`src/rtl/pqbp_upd_scheduler.sv`:
```
// Gshare update scheduler: queues resolved branches and issues them to the
// predictor update port, bubbling when back-to-back records share a BHT index.
module pqbp_upd_scheduler #(
  parameter int GHRW    = 8,
  parameter int BHT_IDW = 6,
  parameter int BPCW    = BHT_IDW + 2,
  parameter int QDEPTH  = 4
) (
  input  logic            clk,
  input  logic            aresetn,
  input  logic            i_res_valid,
  output logic            o_res_ready,
  input  logic [BPCW-1:0] i_res_pc,
  input  logic [GHRW-1:0] i_res_ghr,
  input  logic            i_res_btaken,
  input  logic            i_issue_en,
  input  logic            i_clr,
  output logic            o_upd_ghr,
  output logic            o_upd_bht,
  output logic [BPCW-1:0] o_upd_idx_pc,
  output logic [GHRW-1:0] o_upd_idx_ghr,
  output logic            o_actual_btaken,
  output logic            o_empty,
  output logic [15:0]     o_bubble_cnt
);

  localparam int PW = $clog2(QDEPTH);
  localparam int RW = BPCW + GHRW + 1;

  typedef enum logic [1:0] {
    IDLE,
    ISSUE,
    BUBBLE
  } state_t;

  logic [RW-1:0]      mem [QDEPTH];
  logic [PW-1:0]      wptr;
  logic [PW-1:0]      rptr;
  logic [PW:0]        count;
  state_t             state;
  logic               last_vld;
  logic [BHT_IDW-1:0] last_idx;

  logic               full;
  logic               push;
  logic               can_issue;
  logic               hazard;
  logic               pop;
  logic               bubble;
  logic [BPCW-1:0]    head_pc;
  logic [GHRW-1:0]    head_ghr;
  logic               head_bt;
  logic [BHT_IDW-1:0] head_idx;

  function automatic logic [BHT_IDW-1:0] hash(
    input logic [BPCW-1:0] pc,
    input logic [GHRW-1:0] ghr
  );
    logic [BHT_IDW-1:0] h;
    h = pc[BPCW-1:2];
    for (int i = 0; i < GHRW; i++) begin
      h[i % BHT_IDW] = h[i % BHT_IDW] ^ ghr[i];
    end
    return h;
  endfunction

  assign {head_pc, head_ghr, head_bt} = mem[rptr];
  assign head_idx = hash(head_pc, head_ghr);

  // count never exceeds QDEPTH, so its MSB alone flags full
  assign full        = count[PW];
  assign o_res_ready = ~full;
  assign o_empty     = (count == '0);

  assign push      = i_res_valid & ~full & ~i_clr;
  assign can_issue = ~o_empty & i_issue_en & ~i_clr;
  assign hazard    = last_vld & (state != BUBBLE)
                   & (head_idx == last_idx);
  assign pop       = can_issue & ~hazard;
  assign bubble    = can_issue & hazard;

  always_ff @(posedge clk) begin
    if (push) mem[wptr] <= {i_res_pc, i_res_ghr, i_res_btaken};
  end

  always_ff @(posedge clk or negedge aresetn) begin
    if (!aresetn) begin
      wptr            <= '0;
      rptr            <= '0;
      count           <= '0;
      state           <= IDLE;
      last_vld        <= 1'b0;
      last_idx        <= '0;
      o_upd_ghr       <= 1'b0;
      o_upd_bht       <= 1'b0;
      o_upd_idx_pc    <= '0;
      o_upd_idx_ghr   <= '0;
      o_actual_btaken <= 1'b0;
      o_bubble_cnt    <= '0;
    end else begin
      if (i_clr) begin
        wptr  <= '0;
        rptr  <= '0;
        count <= '0;
      end else begin
        if (push) wptr <= wptr + PW'(1);
        if (pop)  rptr <= rptr + PW'(1);
        if (push && !pop) count <= count + (PW+1)'(1);
        if (pop && !push) count <= count - (PW+1)'(1);
      end

      if (i_clr)       state <= IDLE;
      else if (bubble) state <= BUBBLE;
      else if (pop)    state <= ISSUE;
      else             state <= IDLE;

      last_vld <= pop;
      if (pop) last_idx <= head_idx;

      if (bubble && o_bubble_cnt != 16'hFFFF) begin
        o_bubble_cnt <= o_bubble_cnt + 16'd1;
      end

      o_upd_ghr <= pop;
      o_upd_bht <= pop;
      if (pop) begin
        o_upd_idx_pc    <= head_pc;
        o_upd_idx_ghr   <= head_ghr;
        o_actual_btaken <= head_bt;
      end
    end
  end

endmodule

```
`config.mk`:
```
export PLATFORM = ihp-sg13g2
export DESIGN_NAME = pqbp_upd_scheduler
export DESIGN_NICKNAME = d
export VERILOG_FILES = /design/src/rtl/pqbp_upd_scheduler.sv
export SDC_FILE = /design/constraint.sdc
export NUM_CORES = 1
export LEC_CHECK = 0
export ABC_AREA = 1
export BUFFER_PORTS_ARGS = -buffer_cell sg13g2_buf_2
export CAP_MARGIN = 15
export CORE_MARGIN = 25
export CORE_UTILIZATION = 45
export DETAILED_ROUTE_END_ITERATION = 16
export PLACE_DENSITY = 0.68
export SKIP_LAST_GASP = 1
export SLEW_MARGIN = 30
export SYNTH_ARGS = -nofsm -noshare
export SYNTH_HDL_FRONTEND = slang
export SYNTH_SLANG_ARGS = --single-unit
```
`constraint.sdc`:
```
create_clock -name clk -period 1.6 [get_ports clk]
set_input_delay 0.4 -clock clk [delete_from_list [all_inputs] [get_ports clk]]
set_output_delay 0.4 -clock clk [all_outputs]
set_load 0.02 [all_outputs]
```
==> results of run 1 <==
[layout by cell type, fill, tap and decap left out, types with 17 or more instances in the layout]
| master | instances |
|---|---|
| nor2b_1 | 20 |
| o21ai_1 | 93 |
| buf_1 | 131 |
| inv_1 | 61 |
| tiehi | 68 |
| nand2_2 | 44 |
| nor2_1 | 17 |
| buf_8 | 49 |
| nand3_1 | 40 |
| nand2_1 | 184 |
| buf_16 | 20 |
| dfrbpq_1 | 113 |
| buf_2 | 78 |
[per-layer routing]
layer	vias to the layer above	routed length, um
Metal2	2483	12300
Metal3	194	9450
Metal1	2840	-
Metal4	4	1380
Metal5	-	8
[stage by stage]
step / setup TNS [ns] / area (um^2)
3_5_place_dp: -9.38 / 12100
4_1_cts: -4.45 / 14500
3_3_place_gp: -6.96 / 12100
6_report: -12.65 / 14500
2_1_floorplan: -0.520 / 11100
5_1_grt: -16.73 / 14500
[cells in the mapped netlist (2+ instances only)]
master / number
buf_2: 2
nand3_1: 40
a22oi_1: 3
mux2_1: 5
a21oi_1: 19
buf_8: 5
nand2_2: 13
buf_16: 5
inv_2: 2
nand4_1: 2
a21o_1: 2
nor2_2: 3
xnor2_1: 13
buf_4: 2
buf_1: 21
o21ai_1: 93
nand3b_1: 2
nor2b_1: 21
nand2_1: 215
nor3_1: 7
nor2_1: 22
dfrbpq_1: 115
and2_1: 2
inv_1: 49
nand2b_1: 3
[state kept, by name, indices dropped and copies added (netlist names)]
signal / cells
count: 3
last_idx: 6
mem: 68
o_actual_btaken: 1
o_bubble_cnt: 16
o_upd_idx_ghr: 8
o_upd_idx_pc: 8
rptr: 2
state: 1
wptr: 2
[power groups by stage]
stage	clock network [mW]	registers (mW)	logic (mW)
after floorplan	0	5.80	2.10
after global placement	0	5.84	2.99
after detailed placement	0	5.87	3.08
after CTS	4.15	5.84	3.89
after global routing	4.32	5.93	4.57
final	4.14	5.84	4.18
[worst min-delay path by stage]
stage / end / slack (ns)
after floorplan: last_idx[3] / 0.27
after global placement: o_upd_idx_ghr[3] / 0.27
after detailed placement: o_upd_idx_ghr[3] / 0.28
after CTS: rptr[1] / 0.21
after global routing: rptr[1] / 0.22
final: rptr[1] / 0.22
[cell families after synthesis]
logic type	count (synthesis)	synth area share, %
xor+xnor	14	1.93
other cells	1	0.0688
buf+inv	88	8.25
mux	5	0.859
compound gates	118	10.3
simple gates	334	25.2
flops	115	53.4
[timing repair]
action | in CTS | in global routing
gates resized for setup | 56 | 10
setup endpoints to repair | 43 | 44
pin swaps | 30 | 12
setup buffers | 65 | 11
hold endpoints to repair | 0 | 0
[critical path: cells and delay by family, from the launching register on]
kind	cells	cell delay, ns
flip-flops	1	0.20
XOR/XNOR	3	0.35
buffers and inverters	4	0.32
AND/OR/NAND/NOR	10	0.99
[layout make-up]
| class | instances | area (um^2) |
|---|---|---|
| fill | 1168 | 8570 |
| sequential | 115 | 5640 |
| multi-input combinational | 471 | 4210 |
| timing repair buffer | 232 | 2260 |
| clock buffer | 49 | 1500 |
| tie | 68 | 494 |
| inverter | 53 | 332 |
| clock inverter | 13 | 70.8 |
==> metrics.csv, run 1 <==
stage;metric;value;unit
outcome;status;finished with violations;
outcome;violations;fanout limit, setup timing;
placed_design;io_buffers;58;
worst_setup_path;critPathLaunchType;flip-flop;
worst_setup_path;reg2regPathDepth;17;
power_and_ir_drop;switching_share;27.1;%
floorplanning;nWellTaps;0;
sta;skew;0.00905;ns
floorplanning;die_h;203;um
synthesis;synth_cells;675;
clock_network;cts-root-buf;buf_8;
detailed_routing;drt_iter0_markers;257;
worst_setup_path;arrival;2.24;ns
sta;hold_viol;0;
sta;holdWs;0.221;ns
final_layout;num_antenna_cells;0;
final_layout;final_nets;1012;
worst_setup_path;crit_required;1.84;ns
synthesis;seq_area_frac_synth;53.4;%
worst_setup_path;slowest_stage;nand4_1;
power_and_ir_drop;clkPwrFrac;29.2;%
floorplanning;initial_utilization;45.7;%
sta;fin_crit_sh;124;%
placed_design;gp_congestion;0.527;
detailed_routing;ant_nets;0;
global_route;grtUsagemetal2;19.1;%
worst_setup_path;reg2reg_to;o_bubble_cnt[10];
detailed_routing;drc_errors;0;
synthesis;yosysUniqueCellTypes;34;
clock_network;cts_made_buffers;49;
sta;fmax;502;MHz
global_route;use_metal3;11.2;%
synthesis;avgSynthCellArea;15.6;um^2
final_layout;final_cells;1001;
power_and_ir_drop;power_density;976;nW/um^2
synthesis;netlist.area_leader.share;53.4;%
worst_setup_path;crit_fanout;7;
clock_network;cts_num_sinks;115;
detailed_routing;vias_per_cell;5.52;
synthesis;yosysTopAreaCell;dfrbpq_1;
global_route;grt_pass1_vias;5599;
floorplanning;die_area;41300;um^2
detailed_routing;first_pass_iters;5;
clock_network;cts_tree;done;
detailed_routing;wl;23100;um
global_route;grt.busiest_layer;Metal2;
worst_setup_path;crit_start;rptr[0];
global_route;grt_usage;7.52;%
worst_setup_path;max_stage_delay;0.23;ns
worst_setup_path;endpoint;o_bubble_cnt[10];
synthesis;syn_area;10600;um^2
worst_setup_path;crit_type;flip-flop to flip-flop;
global_route;grt_pass1_wl;36400;um
global_route;grt_use_metal4;0.656;%
placed_design;dp_slack;-0.302;ns
worst_setup_path;path_cells;buf_8 -> inv_16 -> buf_16 -> nand2_2 -> nand3_1 -> nand2_2 -> xnor2_1 -> buf_1 -> xnor2_1 -> nand4_1 -> nor3_2 -> nand2_2 -> nor2_2 -> nand2_2 -> nor2_2 -> nand2_2 -> xnor2_1;
min_path;min_path_type;input port to flip-flop;
power_and_ir_drop;pwr-share-comb;29.6;%
min_path;whs_path_depth;2;
worst_setup_path;crit_top_cell;nand2_2;
clock_network;clkTransAtPathRegs;0.02;ns
run;max_cap_viol_count;0;
clock_network;clock_latency;0.37;ns
power_and_ir_drop;p_seq_share;41.2;%
global_route;grt.overflow.total;0;
synthesis;synth_warnings;1;
sta;layout_setup_ws;-0.391;ns
worst_setup_path;crit_path_end_kind;flip-flop;
synthesis;postSynthRegisterBits;115;
sta;tightest_slew;0.289;ns
worst_setup_path;r2r_start;rptr[0];
synthesis;synthTopCellsByArea;dfrbpq_1 53%, nand2_1 15%, o21ai_1 8.0%;
detailed_routing;wl_per_cell;23.1;um
clock_network;clock_path_buffers;3;
power_and_ir_drop;ir_drop;0.0213;V
sta;maxSlewHeadroom;88.5;%
sta;finalSetupViolCount;44;
final_layout;utilization;62.8;%
detailed_routing;num_vias;5521;
floorplanning;io-pin-count;59;
power_and_ir_drop;total_power;14.2;mW
sta;fin_crit;1.99;ns
sta;drv_fanout;1;
sta;slew_violations;0;
power_and_ir_drop;p_leak;650;nW
final_layout;layout-drive-gt1-share;21.8;%
power_and_ir_drop;p_int;10.3;mW
floorplanning;die_w;203;um
floorplanning;core_area;23100;um^2
global_route;grt_max_degree;17;
min_path;worstHoldStart;i_clr;
final_layout;area_growth;37.4;%
placed_design;dpl.hpwl;15900;um
power_and_ir_drop;power.switching;3.84;mW
synthesis;synth_ff_type;dfrbpq_1;
global_route;antenna_found_initial;0;
clock_network;cts_htree_levels;5;
floorplanning;std_cell_rows;40;
placed_design;place_inst;881;
sta;rsz0062_at_grt;true;
worst_setup_path;rrSetupSlack;-0.39;ns
clock_network;hold_buffers;0;
Note: power is estimated with default switching activity, not from simulation.
==> run 2: changes to the inputs <==
CORE_UTILIZATION = 44   (was 45)
PLACE_DENSITY = 0.66   (was 0.68)
==> run 2 against run 1 <==
The run still ends with fanout limit, setup timing unresolved. Total power is 0.87% lower. Register-to-register slack gained 0.14 ns. Design area is 1.3% higher. Via count down 3.6%. Combinational power decreased by 3%. Critical path depth is 4 higher. Fmax rose by 7.6%. Clock power about the same. Critical endpoint is now count[2].
==> metrics.csv, run 2 (synthesized netlist as in run 1, its figures left out) <==
stage;metric;value;unit;change
final_layout;final_cells;994;;was 1,001
detailed_routing;wl;22200;um;was 23,100 um
clock_network;cts_num_sinks;115;;unchanged
final_layout;layout-drive-gt1-share;25.4;%;was 21.8%
global_route;grt_pass1_vias;5449;;was 5,599
sta;rsz0062_at_grt;true;;unchanged
detailed_routing;wl_per_cell;22.3;um;was 23.1 um
clock_network;cts_made_buffers;49;;unchanged
global_route;grt_usage;7.24;%;was 7.52%
worst_setup_path;crit_type;flip-flop to flip-flop;;unchanged
sta;tightest_slew;0.312;ns;was 0.289 ns
detailed_routing;drc_errors;0;;unchanged
final_layout;fillers;1152;;was 1,168
clock_network;cts_tree;done;;unchanged
final_layout;layout_common_cells;171 x nand2_1, 119 x buf_1, 114 x dfrbpq_1;;was 184 x nand2_1, 131 x buf_1, 113 x dfrbpq_1
sta;maxSlewHeadroom;87.6;%;was 88.5%
global_route;grt_pass1_wl;35200;um;was 36,400 um
worst_setup_path;crit_start;rptr[0];;unchanged
worst_setup_path;r2r_start;rptr[0];;unchanged
placed_design;io_buffers;58;;unchanged
floorplanning;die_w;205;um;was 203 um
final_layout;final_nets;1005;;was 1,012
sta;fin_crit_sh;116;%;was 124%
detailed_routing;drt_iter0_markers;216;;was 257
placed_design;dp_slack;-0.505;ns;was -0.302 ns
detailed_routing;ant_nets;0;;unchanged
clock_network;hold_buffers;0;;unchanged
global_route;grt.overflow.total;0;;unchanged
placed_design;dpl.hpwl;16100;um;was 15,900 um
placed_design;post_dp_cell_area;12100;um^2;about the same
clock_network;clock_latency;0.37;ns;about the same
sta;fin_crit;1.85;ns;was 1.99 ns
clock_network;cts-root-buf;buf_8;;unchanged
final_layout;largest_reg_flops;68;;unchanged
worst_setup_path;crit_required;1.85;ns;was 1.84 ns
outcome;status;finished with violations;;unchanged
final_layout;largest-register;mem;;unchanged
placed_design;place_inst;886;;was 881
power_and_ir_drop;p_leak;656;nW;was 650 nW
floorplanning;die_h;205;um;was 203 um
global_route;antenna_found_initial;0;;unchanged
floorplanning;std_cell_rows;40;;unchanged
detailed_routing;vias_per_cell;5.36;;was 5.52
sta;fmax;540;MHz;was 502 MHz
global_route;grt_max_degree;17;;unchanged
detailed_routing;first_pass_iters;4;;was 5
clock_network;clock_path_buffers;3;;unchanged
placed_design;gp_congestion;0.528;;was 0.527
floorplanning;core_area;23300;um^2;was 23,100 um^2
final_layout;num_antenna_cells;0;;unchanged
min_path;worstHoldStart;i_clr;;unchanged
sta;finalSetupViolCount;43;;was 44
sta;holdWs;0.221;ns;about the same
sta;slew_violations;0;;unchanged
worst_setup_path;crit_fanout;7;;unchanged
final_layout;multiInputGateArea;4340;um^2;was 4210 um^2
final_layout;utilization;63.0;%;was 62.8%
floorplanning;io-pin-count;59;;unchanged
outcome;violations;fanout limit, setup timing;;unchanged
final_layout;regArea;5640;um^2;about the same
min_path;min_path_type;input port to flip-flop;;unchanged
detailed_routing;num_vias;5323;;was 5,521
floorplanning;die_area;42000;um^2;was 41,300 um^2
power_and_ir_drop;total_power;14.0;mW;was 14.2 mW
run;max_cap_viol_count;0;;unchanged
worst_setup_path;critPathLaunchType;flip-flop;;unchanged
floorplanning;initial_utilization;45.3;%;was 45.7%
sta;skew;0.00634;ns;was 0.00905 ns
worst_setup_path;crit_path_end_kind;flip-flop;;unchanged
clock_network;clkTransAtPathRegs;0.03;ns;was 0.02 ns
final_layout;final_common_cell;nand2_1;;unchanged
sta;fin_tns_setup;-7.95;ns;was -12.65 ns
sta;drv_fanout;1;;unchanged
clock_network;cts_htree_levels;5;;unchanged
power_and_ir_drop;power_density;956;nW/um^2;was 976 nW/um^2
final_layout;area_growth;39.1;%;was 37.4%
power_and_ir_drop;ir_drop;0.0223;V;was 0.0213 V
worst_setup_path;arrival;2.10;ns;was 2.24 ns
sta;layout_setup_ws;-0.251;ns;was -0.391 ns
final_layout;stdcell_area;14700;um^2;was 14,500 um^2
final_layout;largestRegisters;mem x68, o_bubble_cnt x16;;unchanged
floorplanning;nWellTaps;0;;unchanged
sta;hold_viol;0;;unchanged
-- run 2: worst max-delay path, cell delays in order (launching register included) --
cell,delay [ns]
dfrbpq_2,0.20
buf_8,0.09
inv_16,0.04
buf_16,0.07
buf_1,0.07
nand2_2,0.05
nor2b_1,0.08
nor2_1,0.08
nand2_2,0.09
nand3_1,0.07
nor2b_1,0.11
nand2_1,0.07
nor2b_2,0.06
nand2_2,0.07
buf_1,0.08
nand2_2,0.06
inv_4,0.04
o21ai_1,0.13
nand2_2,0.09
a21oi_2,0.07
nand2_1,0.06
nand2_1,0.04
-- run 2: where the power goes --
group          switching, mW  total [mW]  internal [mW]
clock                   1.17        4.16           2.98
sequential             0.415        5.81           5.40
combinational           2.13        4.07           1.94
total                   3.72        14.0           10.3
-- run 2: path summary, 6_finish.rpt --
kind                                   end  slack [ns]  cells past startpoint
setup / recovery                  count[2]       -0.25                     21
hold / removal                     rptr[1]        0.22                      2
setup reg to reg                  count[2]       -0.25                     21
hold reg to reg                 mem[1][16]        0.28                      2
max in group asynchronous  o_bubble_cnt[6]        0.91                      3
min in group asynchronous  o_bubble_cnt[3]        0.27                      1
-- run 2: cell type report --
cell class / count / area share (%)
clock inverters: 13 / 0.482
clock buffers: 49 / 10.2
flip-flops and latches: 115 / 38.4
multi-input cells: 471 / 29.5
inverters: 53 / 2.24
repair buffers: 225 / 15.8
tie cells: 68 / 3.36
-- run 2: timing repair --
| item | 4_1_cts | 5_1_grt |
|---|---|---|
| pin swaps | 30 | 17 |
| setup buffers | 43 | 13 |
| setup endpoints to repair | 43 | 44 |
| resized for setup | 70 | 39 |
-- run 2: layer usage --
metal   vias to the layer above  routed length (um)  global-route usage [%]  part of all wire, %
Metal1                     2828                   -                       -                    -
Metal2                     2379               12100                    18.7                   55
Metal3                      116                9260                    11.0                   42
Metal4                        0                 765                  0.0735                  3.5
Metal5                        -                   0                       0                    0
==> run 3: changes to the inputs <==
PLACE_DENSITY = 0.76   (was 0.66)
==> run 3 against run 2 <==
The run still ends with fanout limit, setup timing unresolved. Total power fell by 1.3%. Clock-buffer cell count stayed put. Sequential power rose by 0.7%. Critical endpoint is now o_bubble_cnt[10]. Highest routed layer is now Metal5.
==> metrics.csv, run 3 (synthesized netlist as in run 1, its figures left out) <==
stage;metric;value;unit;change
outcome;status;finished with violations;;unchanged
outcome;violations;fanout limit, setup timing;;unchanged
clock_network;cts_made_buffers;49;;unchanged
sta;fin_crit_sh;121;%;was 116%
worst_setup_path;r2r_start;rptr[0];;unchanged
final_layout;utilization;62.4;%;was 63.0%
worst_setup_path;path_cells;buf_8 -> inv_16 -> buf_8 -> nand2_1 -> nor2b_1 -> nor2_2 -> nand2_2 -> nand3_1 -> nand3_1 -> nand2_2 -> nand2b_1 -> nor3_2 -> nand2_2 -> nor2_2 -> nand2_2 -> nor2_2 -> nand2_2 -> xnor2_1;;was buf_8 -> inv_16 -> buf_16 -> buf_1 -> nand2_2 -> nor2b_1 -> nor2_1 -> nand2_2 -> nand3_1 -> nor2b_1 -> nand2_1 -> nor2b_2 -> nand2_2 -> buf_1 -> nand2_2 -> inv_4 -> o21ai_1 -> nand2_2 -> a21oi_2 -> nand2_1 -> nand2_1
global_route;grt_max_degree;17;;unchanged
sta;tightest_slew;0.255;ns;was 0.312 ns
detailed_routing;wl_per_cell;23.1;um;was 22.3 um
final_layout;final_common_cell;nand2_1;;unchanged
detailed_routing;first_pass_iters;4;;unchanged
worst_setup_path;crit_type;flip-flop to flip-flop;;unchanged
placed_design;gp_congestion;0.517;;was 0.528
sta;fmax;517;MHz;was 540 MHz
floorplanning;die_w;205;um;unchanged
final_layout;largestRegisters;mem x68, o_bubble_cnt x16;;unchanged
power_and_ir_drop;p_leak;670;nW;was 656 nW
floorplanning;initial_utilization;45.3;%;unchanged
worst_setup_path;slowest_stage;dfrbpq_2;;unchanged
final_layout;area_growth;37.7;%;was 39.1%
detailed_routing;wl_metal4;882;um;was 765 um
detailed_routing;num_vias;5292;;was 5,323
worst_setup_path;crit_start;rptr[0];;unchanged
detailed_routing;vias_per_cell;5.49;;was 5.36
final_layout;stdcell_area;14500;um^2;was 14,700 um^2
detailed_routing;highest_layer;Metal5;;was Metal4
floorplanning;die_h;205;um;unchanged
power_and_ir_drop;power_density;953;nW/um^2;was 956 nW/um^2
floorplanning;io-pin-count;59;;unchanged
sta;finalSetupViolCount;43;;unchanged
worst_setup_path;crit_top_cell;nand2_2;;unchanged
floorplanning;core_area;23300;um^2;unchanged
min_path;min_path_type;input port to flip-flop;;unchanged
worst_setup_path;max_stage_delay;0.23;ns;was 0.20 ns
worst_setup_path;rrSetupSlack;-0.33;ns;was -0.25 ns
detailed_routing;wl;22300;um;was 22,200 um
worst_setup_path;arrival;2.17;ns;was 2.10 ns
worst_setup_path;crit_path_end_kind;flip-flop;;unchanged
final_layout;layout_common_cells;153 x nand2_1, 113 x dfrbpq_1, 93 x o21ai_1;;was 171 x nand2_1, 119 x buf_1, 114 x dfrbpq_1
floorplanning;die_area;42000;um^2;unchanged
worst_setup_path;crit_fanout;8;;was 7
global_route;grt_pass1_wl;33100;um;was 35,200 um
detailed_routing;wl_metal2;12100;um;about the same
worst_setup_path;critPathLaunchType;flip-flop;;unchanged
clock_network;clock_path_buffers;3;;unchanged
sta;rsz0062_at_grt;true;;unchanged
detailed_routing;drc_errors;0;;unchanged
clock_network;cts_num_sinks;115;;unchanged
clock_network;hold_buffers;0;;unchanged
sta;drv_fanout;1;;unchanged
clock_network;cts_tree;done;;unchanged
sta;skew;0.00751;ns;was 0.00634 ns
placed_design;io_buffers;58;;unchanged
clock_network;cts_htree_levels;5;;unchanged
final_layout;num_antenna_cells;0;;unchanged
detailed_routing;wl_metal3;9300;um;was 9260 um
worst_setup_path;reg2reg_to;o_bubble_cnt[10];;was count[2]
placed_design;post_dp_cell_area;12100;um^2;about the same
clock_network;clock_latency;0.37;ns;about the same
final_layout;largest-register;mem;;unchanged
global_route;grt_usage;6.76;%;was 7.24%
global_route;grt.overflow.total;0;;unchanged
sta;slew_violations;0;;unchanged
detailed_routing;ant_nets;0;;unchanged
run;max_cap_viol_count;0;;unchanged
power_and_ir_drop;ir_drop;0.0271;V;was 0.0223 V
clock_network;cts-root-buf;buf_8;;unchanged
worst_setup_path;reg2regPathDepth;18;;was 21
placed_design;dpl.hpwl;15400;um;was 16,100 um
worst_setup_path;crit_required;1.84;ns;was 1.85 ns
sta;maxSlewHeadroom;89.8;%;was 87.6%
global_route;antenna_found_initial;0;;unchanged
detailed_routing;drt_iter0_markers;253;;was 216
clock_network;clkTransAtPathRegs;0.02;ns;was 0.03 ns
sta;layout_setup_ws;-0.335;ns;was -0.251 ns
sta;fin_tns_setup;-8.85;ns;was -7.95 ns
sta;fin_crit;1.93;ns;was 1.85 ns
final_layout;final_nets;975;;was 1,005
floorplanning;nWellTaps;0;;unchanged
global_route;grt_pass1_vias;5208;;was 5,449
final_layout;largest_reg_flops;68;;unchanged
final_layout;fillers;1146;;was 1,152
final_layout;layout-drive-gt1-share;27.3;%;was 25.4%
worst_setup_path;endpoint;o_bubble_cnt[10];;was count[2]
floorplanning;std_cell_rows;40;;unchanged
sta;hold_viol;0;;unchanged
-- run 3: worst min-delay path by stage --
stage | start | end | slack [ns] | cells after the start
final | i_clr | rptr[1] | 0.24 | 2
after global placement | mem[3][3] | mem[3][3] | 0.28 | 2
after detailed placement | o_upd_idx_ghr[7] | o_upd_idx_ghr[7] | 0.28 | 2
after CTS | i_clr | rptr[1] | 0.22 | 2
after global routing | i_clr | rptr[1] | 0.22 | 2
after floorplan | last_idx[3] | last_idx[3] | 0.27 | 2
-- run 3: per-layer routing --
layer	GRT usage (%)	vias up
Metal1	-	2769
Metal2	16.9	2388
Metal3	10.7	133
Metal4	0.0630	2
Metal5	0	-
-- run 3: report_power, final --
group	switching (mW)	internal [mW]	total, mW
logic	2.04	1.80	3.85
clock network	1.18	2.98	4.16
registers	0.447	5.40	5.85
total	3.67	10.2	13.9
-- run 3: metrics by stage --
| step | total power, mW | worst slack [ns] | std cells | hold WS, ns |
|---|---|---|---|---|
| 6_report | 13.9 | -0.335 | 964 | 0.237 |
| 5_1_grt | 14.5 | -0.461 | 964 | 0.221 |
| 4_1_cts | 13.3 | -0.150 | 949 | 0.220 |
| 3_5_place_dp | 8.90 | -0.294 | 879 | 0.280 |
| 3_3_place_gp | 8.81 | -0.211 | 879 | 0.277 |
| 2_1_floorplan | 7.91 | -0.100 | 742 | 0.268 |
-- run 3: worst max-delay path, delay by kind of cell, from the launching register on --
kind	cells	cell delay, ns
AND/OR/NAND/NOR	14	1.27
flip-flops	1	0.23
buffers and inverters	3	0.22
XOR/XNOR	1	0.10
-- run 3: area by class of cell --
class	instances	area (um^2)	area share, %
Timing Repair Buffer	195	2130	14.7
Multi-Input combinational cell	471	4370	30.1
Clock buffer	49	1500	10.3
Tie cell	68	494	3.39
Sequential cell	115	5640	38.8
Inverter	53	328	2.26
Clock inverter	13	70.8	0.487
-- run 3: timing repair --
action                     in CTS  in global routing
setup buffers                   9                 17
setup endpoints to repair      43                 44
pin swaps                      14                 31
gates resized for setup        36                 89
